`config.mk`:
```
export PLATFORM = ihp-sg13g2
export DESIGN_NAME = ram_port_arbiter
export DESIGN_NICKNAME = d
export VERILOG_FILES = /design/src/rtl/ram_port_arbiter.sv
export SDC_FILE = /design/constraint.sdc
export NUM_CORES = 1
export LEC_CHECK = 0
export ABC_AREA = 1
export BUFFER_PORTS_ARGS = -buffer_cell sg13g2_buf_2
export CORE_MARGIN = 30
export CORE_UTILIZATION = 36
export DETAILED_ROUTE_END_ITERATION = 10
export GPL_TIMING_DRIVEN = 0
export HOLD_SLACK_MARGIN = 0.02
export PLACE_DENSITY = 0.92
export RECOVER_POWER = 50
export SLEW_MARGIN = 40
export SYNTH_ARGS = -nofsm -noshare
export SYNTH_HDL_FRONTEND = slang
export SYNTH_SLANG_ARGS = --single-unit
export TNS_END_PERCENT = 30
```
`constraint.sdc`:
```
create_clock -name CLK -period 1.4 [get_ports CLK]
set_clock_uncertainty 0.05 [all_clocks]
set_input_delay 0.21 -clock CLK [delete_from_list [all_inputs] [get_ports CLK]]
set_output_delay 0.21 -clock CLK [all_outputs]
set_load 0.02 [all_outputs]
```
`src/rtl/ram_port_arbiter.sv`:
```
// Four-way arbiter (fetch/data ports of two cores) sharing one RAM port.
// Define ARB_STARVE_GUARD_EN to let a pending fetch win after STARVE_MAX data grants.
module ram_port_arbiter #(
  parameter int WORD_W     = 32,
  parameter int STARVE_MAX = 4
) (
  input  logic                   CLK,
  input  logic                   RST,
  input  logic [1:0]             iREN,
  input  logic [1:0][WORD_W-1:0] iaddr,
  output logic [1:0]             iwait,
  output logic [1:0][WORD_W-1:0] iload,
  input  logic [1:0]             dREN,
  input  logic [1:0]             dWEN,
  input  logic [1:0][WORD_W-1:0] daddr,
  input  logic [1:0][WORD_W-1:0] dstore,
  output logic [1:0]             dwait,
  output logic [1:0][WORD_W-1:0] dload,
  output logic                   ramREN,
  output logic                   ramWEN,
  output logic [WORD_W-1:0]      ramaddr,
  output logic [WORD_W-1:0]      ramstore,
  input  logic [WORD_W-1:0]      ramload,
  input  logic [1:0]             ramstate,
  output logic                   ramerr
);

  localparam logic [1:0] RS_ACCESS = 2'd2;
  localparam logic [1:0] RS_ERROR  = 2'd3;

  if (STARVE_MAX < 1) begin : g_cfg_check
    $error("STARVE_MAX must be at least 1");
  end

  typedef enum logic [1:0] {IDLE, GRANT, BURST2} state_t;

  state_t state_q, state_d;
  logic   cls_q, cls_d;      // 1 = data port, 0 = fetch port
  logic   core_q, core_d;
  logic   iptr_q, iptr_d;
  logic   dptr_q, dptr_d;
  logic   ramerr_q, ramerr_d;

  logic [1:0] dreq;
  logic       any_i, any_d;
  logic       pick_fetch;
  logic       win_i, win_d;
  logic       win_req, live, done;

`ifdef ARB_STARVE_GUARD_EN
  localparam int SW = $clog2(STARVE_MAX + 1);
  logic [SW-1:0] starve_q, starve_d;
`endif

  assign dreq  = dREN | dWEN;
  assign any_i = |iREN;
  assign any_d = |dreq;
  assign win_i = iREN[iptr_q] ? iptr_q : ~iptr_q;
  assign win_d = dreq[dptr_q] ? dptr_q : ~dptr_q;

`ifdef ARB_STARVE_GUARD_EN
  assign pick_fetch = any_i && (!any_d || (starve_q == SW'(STARVE_MAX)));
`else
  assign pick_fetch = any_i && !any_d;
`endif

  // A withdrawn request drops the drive immediately, before the FSM sees it.
  assign win_req = cls_q ? dreq[core_q] : iREN[core_q];
  assign live    = (state_q != IDLE) && win_req;
  assign done    = live && ((ramstate == RS_ACCESS) || (ramstate == RS_ERROR));
  assign ramerr  = ramerr_q;

  always_comb begin
    iwait    = 2'b11;
    dwait    = 2'b11;
    iload    = '0;
    dload    = '0;
    ramREN   = 1'b0;
    ramWEN   = 1'b0;
    ramaddr  = '0;
    ramstore = '0;
    if (live) begin
      ramWEN   = cls_q & dWEN[core_q];
      ramREN   = ~(cls_q & dWEN[core_q]);
      ramaddr  = cls_q ? daddr[core_q] : iaddr[core_q];
      ramstore = cls_q ? dstore[core_q] : '0;
    end
    if (done) begin
      if (cls_q) begin
        dwait[core_q] = 1'b0;
        dload[core_q] = ramload;
      end else begin
        iwait[core_q] = 1'b0;
        iload[core_q] = ramload;
      end
    end
  end

  always_comb begin
    state_d  = state_q;
    cls_d    = cls_q;
    core_d   = core_q;
    iptr_d   = iptr_q;
    dptr_d   = dptr_q;
    ramerr_d = ramerr_q | ((state_q != IDLE) && (ramstate == RS_ERROR));
`ifdef ARB_STARVE_GUARD_EN
    starve_d = starve_q;
`endif
    case (state_q)
      IDLE: begin
        if (any_i || any_d) begin
          state_d = GRANT;
          cls_d   = ~pick_fetch;
          if (pick_fetch) begin
            core_d = win_i;
            iptr_d = ~win_i;
          end else begin
            core_d = win_d;
            dptr_d = ~win_d;
          end
`ifdef ARB_STARVE_GUARD_EN
          if (pick_fetch || !any_i) starve_d = '0;
          else                      starve_d = starve_q + 1'b1;
`endif
        end
      end
      GRANT: begin
        if (!win_req)  state_d = IDLE;
        else if (done) state_d = cls_q ? BURST2 : IDLE;
      end
      BURST2: begin
        if (!win_req || done) state_d = IDLE;
      end
      default: state_d = IDLE;
    endcase
  end

  always_ff @(posedge CLK or posedge RST) begin
    if (RST) begin
      state_q  <= IDLE;
      cls_q    <= 1'b0;
      core_q   <= 1'b0;
      iptr_q   <= 1'b0;
      dptr_q   <= 1'b0;
      ramerr_q <= 1'b0;
`ifdef ARB_STARVE_GUARD_EN
      starve_q <= '0;
`endif
    end else begin
      state_q  <= state_d;
      cls_q    <= cls_d;
      core_q   <= core_d;
      iptr_q   <= iptr_d;
      dptr_q   <= dptr_d;
      ramerr_q <= ramerr_d;
`ifdef ARB_STARVE_GUARD_EN
      starve_q <= starve_d;
`endif
    end
  end

endmodule

```
==> flow_summary_export.csv, run 1 <==
group,metric,value,unit
status,outcome,"finished with violations",
detailed_routing,wl_metal4,5200,um
floorplan,initial_core_util,37.0,%
grt,grt_use_total,15.5,%
finish,layout_commonest_cell,"buf_2",
place,dp_hpwl,30700,um
finish,fin_area,12200,um^2
detailed_routing,vias,6619,
place,dp_slack,-673,ps
pwr,p_leak,303,nW
worst_setup_path,cp_slowest_cell,"dfrbpq_2",
sta,maxSlewHeadroom,85.6,%
floorplan,die_area,32500,um^2
pwr,comb_power_share,93.3,%
worst_setup_path,required,1140,ps
worst_setup_path,worstReg2RegStart,"cls_q",
finish,multiInputGateArea,4370,um^2
pwr,p_sw,4.09,mW
sta,rsz0062_at_grt,"true",
finish,regArea,347,um^2
place,gp_congestion,0.679,
clocking,h-tree-depth,1,
detailed_routing,drcViolationCount,0,
sta,setup-tns-final,-49690,ps
logic_synthesis,yosysUniqueCellTypes,23,
hold_path,hp-class,"in -> reg",
worst_setup_path,max_stage_delay,220,ps
finish,final_nets,1264,
detailed_routing,routedWlPerCell,42.3,um
logic_synthesis,synthesis.area,5210,um^2
worst_setup_path,cp-endpoint,"iload[52]",
detailed_routing,drt_iter0_drc,779,
sta,fin_crit,1810,ps
floorplan,tap_cells,0,
detailed_routing,first_pass_iters,5,
clocking,cts_made_buffers,3,
clocking,tritoncts,"built",
sta,slew_violations,0,
worst_setup_path,cp.arrival,1550,ps
clocking,clk_pin_slew_worst_paths,40,ps
worst_setup_path,worst-path-max-fanout,7,
detailed_routing,metal3_length,19100,um
pwr,seqPwrFrac,5.0,%
clocking,cts.sinks,7,
place,placed_cell_area,9500,um^2
pwr,clkPwrFrac,1.7,%
clocking,insertion_delay,170,ps
worst_setup_path,crit_top_cell,"buf_16",
logic_synthesis,avgSynthCellArea,10.3,um^2
worst_setup_path,cp-start-kind,"flop",
pwr,internal_power,4.17,mW
sta,hold_violations,0,
clocking,cts_root_buffer,"buf_4",
detailed_routing,ant_nets,0,
worst_setup_path,r2r_end,"state_q[0]",
clocking,hold_buffers,0,
grt,overflow,0,
run,max_cap_viol_count,0,
clocking,cts_buffer_depth,2,
worst_setup_path,critical_path_class,"reg -> out",
finish,final_cell_mix,"buf_2, buf_8, nor2_2",
floorplan,ioPinCount,433,
grt,grt_pass1_wl,53900,um
finish,area_growth_syn_to_layout,134,%
pwr,finalPower,8.25,mW
sta,drv_fanout,0,
worst_setup_path,reg2reg_slack,20,ps
logic_synthesis,yosysWarnings,1,
sta,fin_crit_sh,129,%
sta,whs,190,ps
sta,worst_pin_slew,362,ps
pwr,vdd_ir_drop_max,18.8,mV
grt,antenna_found_initial,0,
floorplan,die_x,180,um
grt,grt_max_degree,9,
logic_synthesis,synth-seq-area-share,6.59,%
floorplan,core_area,14100,um^2
floorplan,die_h,180,um
finish,diodes,0,
detailed_routing,metal2Wirelength,19200,um
sta,max_freq,553,MHz
pwr,p_per_area,676,nW/um^2
detailed_routing,highest_layer,"Metal5",
detailed_routing,wirelength,43500,um
worst_setup_path,r2r_cells,13,
detailed_routing,avgViaCountPerCell,6.43,
grt,grt_pass1_vias,5702,
logic_synthesis,ys_ff_latch,7,
worst_setup_path,crit_chain,"buf_1 -> nand2_2 -> nor2_2 -> nor2_2 -> a21oi_2 -> nand3_1 -> buf_4 -> buf_16 -> buf_16 -> buf_16 -> buf_16 -> nor3_2 -> buf_2",
sta,setup_viol,198,
sta,setup_slack,-409,ps
worst_setup_path,setup.worst_path.start,"core_q",
finish,n_fill_cell,400,
floorplan,rows,31,
place,io_buffers,432,
finish,layout-drive-gt1-share,66.4,%
logic_synthesis,syn_nets,739,
worst_setup_path,cp-end-kind,"output port",
logic_synthesis,synth_cells,505,
pwr,sw_frac_of_total,49.5,%
status,violations,"negative setup slack",
-- per-layer routing --
layer / GRT usage (%) / vias to the layer above
Metal4: 1.54 / 12
Metal2: 37.9 / 3145
Metal1: - / 2774
Metal5: 0 / -
Metal3: 24.1 / 688
-- stage by stage --
step	instances	util, %
6_report	1029	86.8
5_1_grt	1029	86.8
4_1_cts	1022	81.3
3_5_place_dp	988	67.5
3_3_place_gp	937	64.9
2_1_floorplan	505	-
-- cells in the mapped netlist, drive strengths merged --
library cell,n,share of area (%)
inv,42,4.6
nand2b,68,12
a22oi,66,14
nor2,107,15
a21oi,36,6.4
nor3,65,17
buf,55,15
o21ai,3,0.52
mux2,2,0.70
dfrbpq,7,6.6
nand2,14,2.2
nand3,39,6.8
nor2b,1,0.17
-- cell type report --
cell class              instances  area share, %
repair buffers                521           51.3
multi-input cells             401           35.8
plain buffers                  54           7.68
flip-flops and latches          7           2.84
inverters                      42           1.99
clock buffers                   3          0.357
clock inverters                 1         0.0446
-- state kept, by name, summed over array words and instances, names as in the netlist --
register and count:
state_q 2, cls_q 1, core_q 1, dptr_q 1
iptr_q 1, ramerr 1
-- cell families after synthesis --
| group | synth area share (%) |
|---|---|
| buffers and inverters | 19.1 |
| DFF | 6.59 |
| muxes | 0.697 |
| AOI/OAI and AO/OA | 20.7 |
| and+or+nand+nor | 53.0 |
-- worst min-delay path by stage --
stage                      startpoint    endpoint  slack (ps)  depth (start not counted)
after global placement         ramerr      ramerr         230                          1
after CTS                 ramstate[0]      ramerr         190                          3
final                     ramstate[0]      ramerr         190                          3
after floorplan            state_q[1]  state_q[1]         250                          2
after detailed placement       ramerr      ramerr         240                          1
after global routing      ramstate[0]      ramerr         210                          3
-- power groups by stage --
stage               clock network, mW  registers, mW  logic, mW
finish                          0.138          0.412       7.70
global route                    0.148          0.418       7.99
CTS                             0.132          0.410       6.88
detailed placement                  0          0.399       4.79
global placement                    0          0.395       4.48
floorplan                           0          0.391       2.78
-- timing repair --
action                     4_1_cts  5_1_grt
resized for setup              229       96
setup endpoints to repair      195      200
setup buffers                   33       17
pin swaps                       12       13
-- critical path, delay by kind of cell (launching register included) --
family,cells,cell delay (ps)
DFF,1,220
buffers and inverters,7,640
and+or+nand+nor,5,420
AOI/OAI and AO/OA,1,90
(Power assumes the default switching activity.)
==> run 2: changes to the inputs <==
--- a/config.mk
+++ b/config.mk
@@ -13,7 +13,8 @@
 export GPL_TIMING_DRIVEN = 0
 export HOLD_SLACK_MARGIN = 0.02
 export PLACE_DENSITY = 0.92
-export RECOVER_POWER = 50
+export RECOVER_POWER = 25
+export REMOVE_ABC_BUFFERS = 1
 export SLEW_MARGIN = 40
 export SYNTH_ARGS = -nofsm -noshare
 export SYNTH_HDL_FRONTEND = slang
==> run 2 against run 1 <==
- setup slack lost 120 ps
- the run still ends with negative setup slack unresolved
- largest cell class unchanged
- sequential power decreased by 2%
- critical path depth grew 3
- design area fell by 7.1%
==> flow_summary_export.csv, run 2 (synthesis gave the netlist of run 1 again) <==
group,metric,value,unit
sta,maxSlewHeadroom,88.7,%
sta,setup_slack,-525,ps
grt,overflow,0,
floorplan,rows,31,
worst_setup_path,crit_family,"buffers and inverters",
worst_setup_path,cp_slowest_cell,"dfrbpq_2",
pwr,seqPwrFrac,5.9,%
worst_setup_path,reg2reg_slack,-340,ps
clocking,tritoncts,"built",
worst_setup_path,crit_chain,"buf_8 -> buf_16 -> inv_8 -> buf_16 -> buf_8 -> nand2_2 -> nor2_2 -> nor2_2 -> a21oi_2 -> nand3_1 -> buf_2 -> buf_8 -> buf_16 -> buf_1 -> nor3_2 -> buf_2",
pwr,p_per_area,605,nW/um^2
sta,whs,176,ps
pwr,p_sw,3.68,mW
pwr,sw_frac_of_total,53.7,%
sta,hold_violations,0,
detailed_routing,first_pass_iters,5,
clocking,cts_buffer_depth,2,
pwr,clkPwrFrac,1.9,%
place,io_buffers,432,
pwr,p_leak,322,nW
worst_setup_path,crit_buf_inv,10,
sta,slew_violations,0,
place,dp_cells,964,
finish,final_cell_mix,"buf_2, buf_8, nor2_2, nand2b_1, a22oi_1",
floorplan,core_area,14100,um^2
finish,final_nets,1246,
run,max_cap_viol_count,0,
finish,finish.utilization,80.6,%
grt,grt_pass1_vias,5609,
finish,layout_commonest_cell,"buf_2",
worst_setup_path,required,1140,ps
worst_setup_path,worst-path-max-fanout,8,
grt,grt_pass1_wl,54400,um
clocking,cts_root_buffer,"buf_4",
sta,setup_viol,200,
clocking,clk_pin_slew_worst_paths,40,ps
finish,n_fill_cell,539,
pwr,comb_power_share,92.2,%
pwr,vdd_ir_drop_max,13.5,mV
hold_path,hp-class,"in -> reg",
worst_setup_path,cp-start-kind,"flop",
sta,fin_crit_sh,138,%
floorplan,initial_core_util,37.0,%
worst_setup_path,critical_path_class,"reg -> out",
sta,worst_pin_slew,284,ps
finish,stdcell_count,1011,
worst_setup_path,worstReg2RegStart,"core_q",
floorplan,die_h,180,um
hold_path,whs_endpoint,"ramerr",
grt,antenna_found_initial,0,
detailed_routing,ant_nets,0,
place,dp_slack,-1100,ps
detailed_routing,avgViaCountPerCell,6.45,
floorplan,die_x,180,um
worst_setup_path,r2r_end,"state_q[1]",
floorplan,tap_cells,0,
detailed_routing,drcViolationCount,0,
sta,max_freq,519,MHz
sta,fin_crit,1930,ps
sta,rsz0062_at_grt,"true",
hold_path,min_from,"ramstate[0]",
grt,grt_use_total,15.6,%
worst_setup_path,cp-end-kind,"output port",
place,dp_hpwl,31900,um
floorplan,die_area,32500,um^2
finish,top_register,"state_q",
worst_setup_path,r2r_cells,22,
hold_path,whs_path_depth,3,
finish,diodes,0,
finish,layout-drive-gt1-share,63.1,%
status,outcome,"finished with violations",
clocking,cts.sinks,7,
detailed_routing,routedWlPerCell,42.8,um
status,violations,"negative setup slack",
clocking,cts_made_buffers,3,
finish,largest_reg_flops,2,
worst_setup_path,cp.arrival,1670,ps
finish,area_growth_syn_to_layout,118,%
clocking,h-tree-depth,1,
detailed_routing,vias,6516,
worst_setup_path,max_stage_delay,190,ps
detailed_routing,wirelength,43300,um
detailed_routing,drt_iter0_drc,860,
grt,grt_max_degree,9,
sta,drv_fanout,0,
floorplan,ioPinCount,433,
clocking,insertion_delay,170,ps
pwr,internal_power,3.17,mW
place,gp_congestion,0.640,
## run 2: changes by cell type in the layout (fill, tap and decap cells not counted), moves of 4 or more
cell,previous run,this run
buf_4,22,18
buf_2,400,404
nor3_1,2,12
a21oi_1,22,33
nor3_2,63,53
a21oi_2,14,3
buf_8,79,69
buf_16,23,12
## run 2: layout make-up
type	count	area (um^2)	share of cell area, %
inverter	42	247	2.18
timing repair buffer	557	6470	57.0
sequential	7	345	3.04
clock inverter	1	5.44	0.0480
clock buffer	3	43.5	0.384
multi-input combinational	401	4230	37.3
## run 2: how the worst max path moves through the flow
stage | cells past startpoint | slack (ps) | end | from
finish | 16 | -530 | iload[55] | core_q
global route | 15 | -610 | iload[30] | core_q
CTS | 15 | -480 | iwait[0] | core_q
detailed placement | 15 | -1100 | ramaddr[22] | core_q
global placement | 7 | -4260 | iload[18] | core_q
floorplan | 6 | -3060 | iload[0] | core_q
## run 2: power groups by stage
| stage | sequential [mW] | combinational, mW | clock (mW) |
|---|---|---|---|
| after floorplan | 0.504 | 2.26 | 0 |
| after global placement | 0.576 | 3.96 | 0 |
| after detailed placement | 0.404 | 4.45 | 0 |
| after CTS | 0.401 | 5.63 | 0.133 |
| after global routing | 0.407 | 6.61 | 0.143 |
| final | 0.403 | 6.32 | 0.134 |
## run 2: tightest hold or removal path, delay by kind of cell
family / cells / cell delay, ps
buf+inv: 1 / 60
simple gates: 2 / 90
## run 2: repair_timing
| action | CTS | global route |
|---|---|---|
| endpoints found under the setup margin | 200 | 200 |
| setup buffers | 40 | 15 |
| hold buffers | 0 | 0 |
| resized for setup | 196 | 98 |
| pin swaps | 5 | 5 |
| hold endpoints to repair | 0 | 0 |
## run 2: routing by layer
metal   vias to the layer above  track usage (%)  wire [um]
Metal5                        -                0         80
Metal4                       20             1.19       4900
Metal3                      665             19.9      15200
Metal2                     3105             44.3      23100
Metal1                     2726                -          -
## run 2: metrics by stage
| step | setup TNS (ps) | power [mW] | instance area (um^2) |
|---|---|---|---|
| 3_3_place_gp | -629980 | 4.54 | 8370 |
| 5_1_grt | -95700 | 7.16 | 11300 |
| 2_1_floorplan | -406220 | 2.77 | 4450 |
| 6_report | -78890 | 6.86 | 11300 |
| 3_5_place_dp | -173660 | 4.85 | 8960 |
| 4_1_cts | -74370 | 6.17 | 10600 |
==> run 3: changes to the inputs <==
==> constraint.sdc (replaced) <==
create_clock -name CLK -period 2.1 [get_ports CLK]
set_clock_uncertainty 0.05 [all_clocks]
set_input_delay 0.315 -clock CLK [delete_from_list [all_inputs] [get_ports CLK]]
set_output_delay 0.315 -clock CLK [all_outputs]
set_load 0.02 [all_outputs]
==> run 3 against run 2 <==
- the flow now finishes without violations
- cell count down 3.9%
- sequential power down 33%
- count of clock-buffer cells in the layout unchanged
- wire length down 18%
- combinational power down 51%
- worst hold slack better by 69 ps
- via count down 14%
- register-to-register slack better by 1300 ps
- clock power down 34%
- die area unchanged
- power down 49%
==> flow_summary_export.csv, run 3 (synthesis gave the netlist of run 1 again) <==
group,metric,value,unit
status,outcome,"finished, final reports clean",
worst_setup_path,worst-path-max-fanout,8,
worst_setup_path,worstReg2RegStart,"core_q",
clocking,insertion_delay,160,ps
grt,overflow,0,
clocking,tritoncts,"built",
floorplan,core_area,14100,um^2
place,dp_hpwl,31900,um
floorplan,initial_core_util,37.0,%
pwr,clkPwrFrac,2.6,%
worst_setup_path,cp-start-kind,"flop",
detailed_routing,vias,5580,
floorplan,ioPinCount,433,
clocking,cts_made_buffers,3,
detailed_routing,metal2Wirelength,20300,um
pwr,p_per_area,379,nW/um^2
sta,drv_fanout,0,
place,io_buffers,432,
pwr,p_leak,373,nW
pwr,seqPwrFrac,7.7,%
sta,fin_crit_sh,95.5,%
finish,diodes,0,
finish,fin_area,9180,um^2
worst_setup_path,crit_top_cell,"buf_2",
grt,grt_use_total,13.4,%
pwr,sw_frac_of_total,60.0,%
detailed_routing,drcViolationCount,0,
grt,antenna_found_initial,0,
sta,worst_pin_slew,260,ps
sta,hold_violations,0,
finish,final_cell_mix,"buf_2, nor2_1, nand2b_1",
clocking,cts_root_buffer,"buf_4",
sta,maxSlewHeadroom,89.6,%
clocking,cts_buffer_depth,2,
hold_path,whs_path_depth,1,
finish,top_register,"state_q",
place,gp_congestion,0.640,
detailed_routing,ant_nets,0,
sta,fin_crit,2000,ps
pwr,comb_power_share,89.7,%
pwr,internal_power,1.39,mW
worst_setup_path,r2r_cells,12,
finish,largest_reg_flops,2,
place,placed_cell_area,8960,um^2
detailed_routing,routedWlPerCell,36.3,um
worst_setup_path,cp.arrival,1640,ps
pwr,p_sw,2.09,mW
finish,layout_commonest_cell,"buf_2",
finish,n_fill_cell,805,
finish,layout-drive-gt1-share,52.4,%
grt,grt_pass1_vias,5079,
worst_setup_path,crit_chain,"buf_8 -> inv_4 -> buf_8 -> nand2_2 -> inv_1 -> buf_1 -> buf_2 -> buf_2 -> buf_2 -> a22oi_1 -> a21oi_1 -> buf_2",
detailed_routing,metal3_length,13300,um
clocking,clk_pin_slew_worst_paths,40,ps
detailed_routing,drt_iter0_drc,385,
hold_path,hp-class,"reg -> reg",
worst_setup_path,max_stage_delay,200,ps
place,dp_cells,964,
worst_setup_path,cp_slowest_cell,"dfrbpq_2",
hold_path,whs_endpoint,"ramerr",
sta,setup_viol,0,
floorplan,die_area,32500,um^2
worst_setup_path,critical_path_class,"reg -> out",
floorplan,die_h,180,um
clocking,h-tree-depth,1,
floorplan,die_x,180,um
floorplan,tap_cells,0,
run,max_cap_viol_count,0,
sta,slew_violations,0,
detailed_routing,wirelength,35300,um
detailed_routing,first_pass_iters,4,
clocking,cts.sinks,7,
floorplan,rows,31,
clocking,hold_buffers,0,
worst_setup_path,reg2reg_slack,930,ps
grt,grt_pass1_wl,46800,um
sta,max_freq,499,MHz
finish,final_nets,1207,
grt,grt_max_degree,9,
detailed_routing,wl_metal4,1620,um
hold_path,min_from,"ramerr",
finish,area_growth_syn_to_layout,76.3,%
worst_setup_path,r2r_end,"state_q[1]",
finish,stdcell_count,972,
worst_setup_path,cp-end-kind,"output port",
worst_setup_path,required,1740,ps
detailed_routing,avgViaCountPerCell,5.74,
pwr,vdd_ir_drop_max,7.96,mV
run 3: through the flow:
stage               total power [mW]  hold WS [ps]  setup TNS, ps  utilization [%]  worst slack (ps)
floorplan                       1.84           248        -286850                -             -2470
global placement                3.03           225        -510070             59.5             -3660
detailed placement              3.23           228         -55420             63.8              -505
CTS                             3.42           239              0             64.9              12.0
global route                    3.69           259          -40.2             65.3             -13.7
finish                          3.48           245              0             65.3              95.2
run 3: worst max-delay path by stage:
stage	endpoint	startpoint	cells past startpoint	slack [ps]
after global placement	iload[18]	core_q	7	-3660
after floorplan	iload[0]	core_q	6	-2470
final	ramaddr[25]	core_q	12	100
after global routing	dload[41]	core_q	12	-10
after CTS	iload[8]	cls_q	10	10
after detailed placement	ramaddr[22]	core_q	15	-510
run 3: layer usage:
layer	up-vias	GRT usage, %	share of wire (%)
Metal3	267	18.4	38
Metal1	2648	-	-
Metal5	-	0	0.17
Metal4	4	0.174	4.6
Metal2	2661	37.2	58
run 3: worst max-delay path, delay by kind of cell (launching register included):
kind            cells  cell delay (ps)
buf+inv             9             1010
compound gates      2              190
flops               1              200
simple gates        1               60
run 3: layout make-up:
cell class	instances	area, um^2	share of cell area (%)
clock buffer	3	43.5	0.474
clock inverter	1	5.44	0.0593
inverter	42	238	2.59
multi-input combinational	401	3880	42.3
sequential	7	345	3.75
timing repair buffer	518	4660	50.8
run 3: timing repair:
item,CTS,global route
pin swaps,3,3
setup buffers,4,3
hold endpoints to repair,0,0
resized for setup,26,18
setup endpoints to repair,198,81
run 3: power by group through the flow:
stage / logic, mW / registers, mW / clock network (mW)
final: 3.12 / 0.269 / 0.0889
after global routing: 3.33 / 0.273 / 0.0943
after CTS: 3.06 / 0.269 / 0.0888
after detailed placement: 2.96 / 0.269 / 0
after global placement: 2.64 / 0.384 / 0
after floorplan: 1.51 / 0.336 / 0
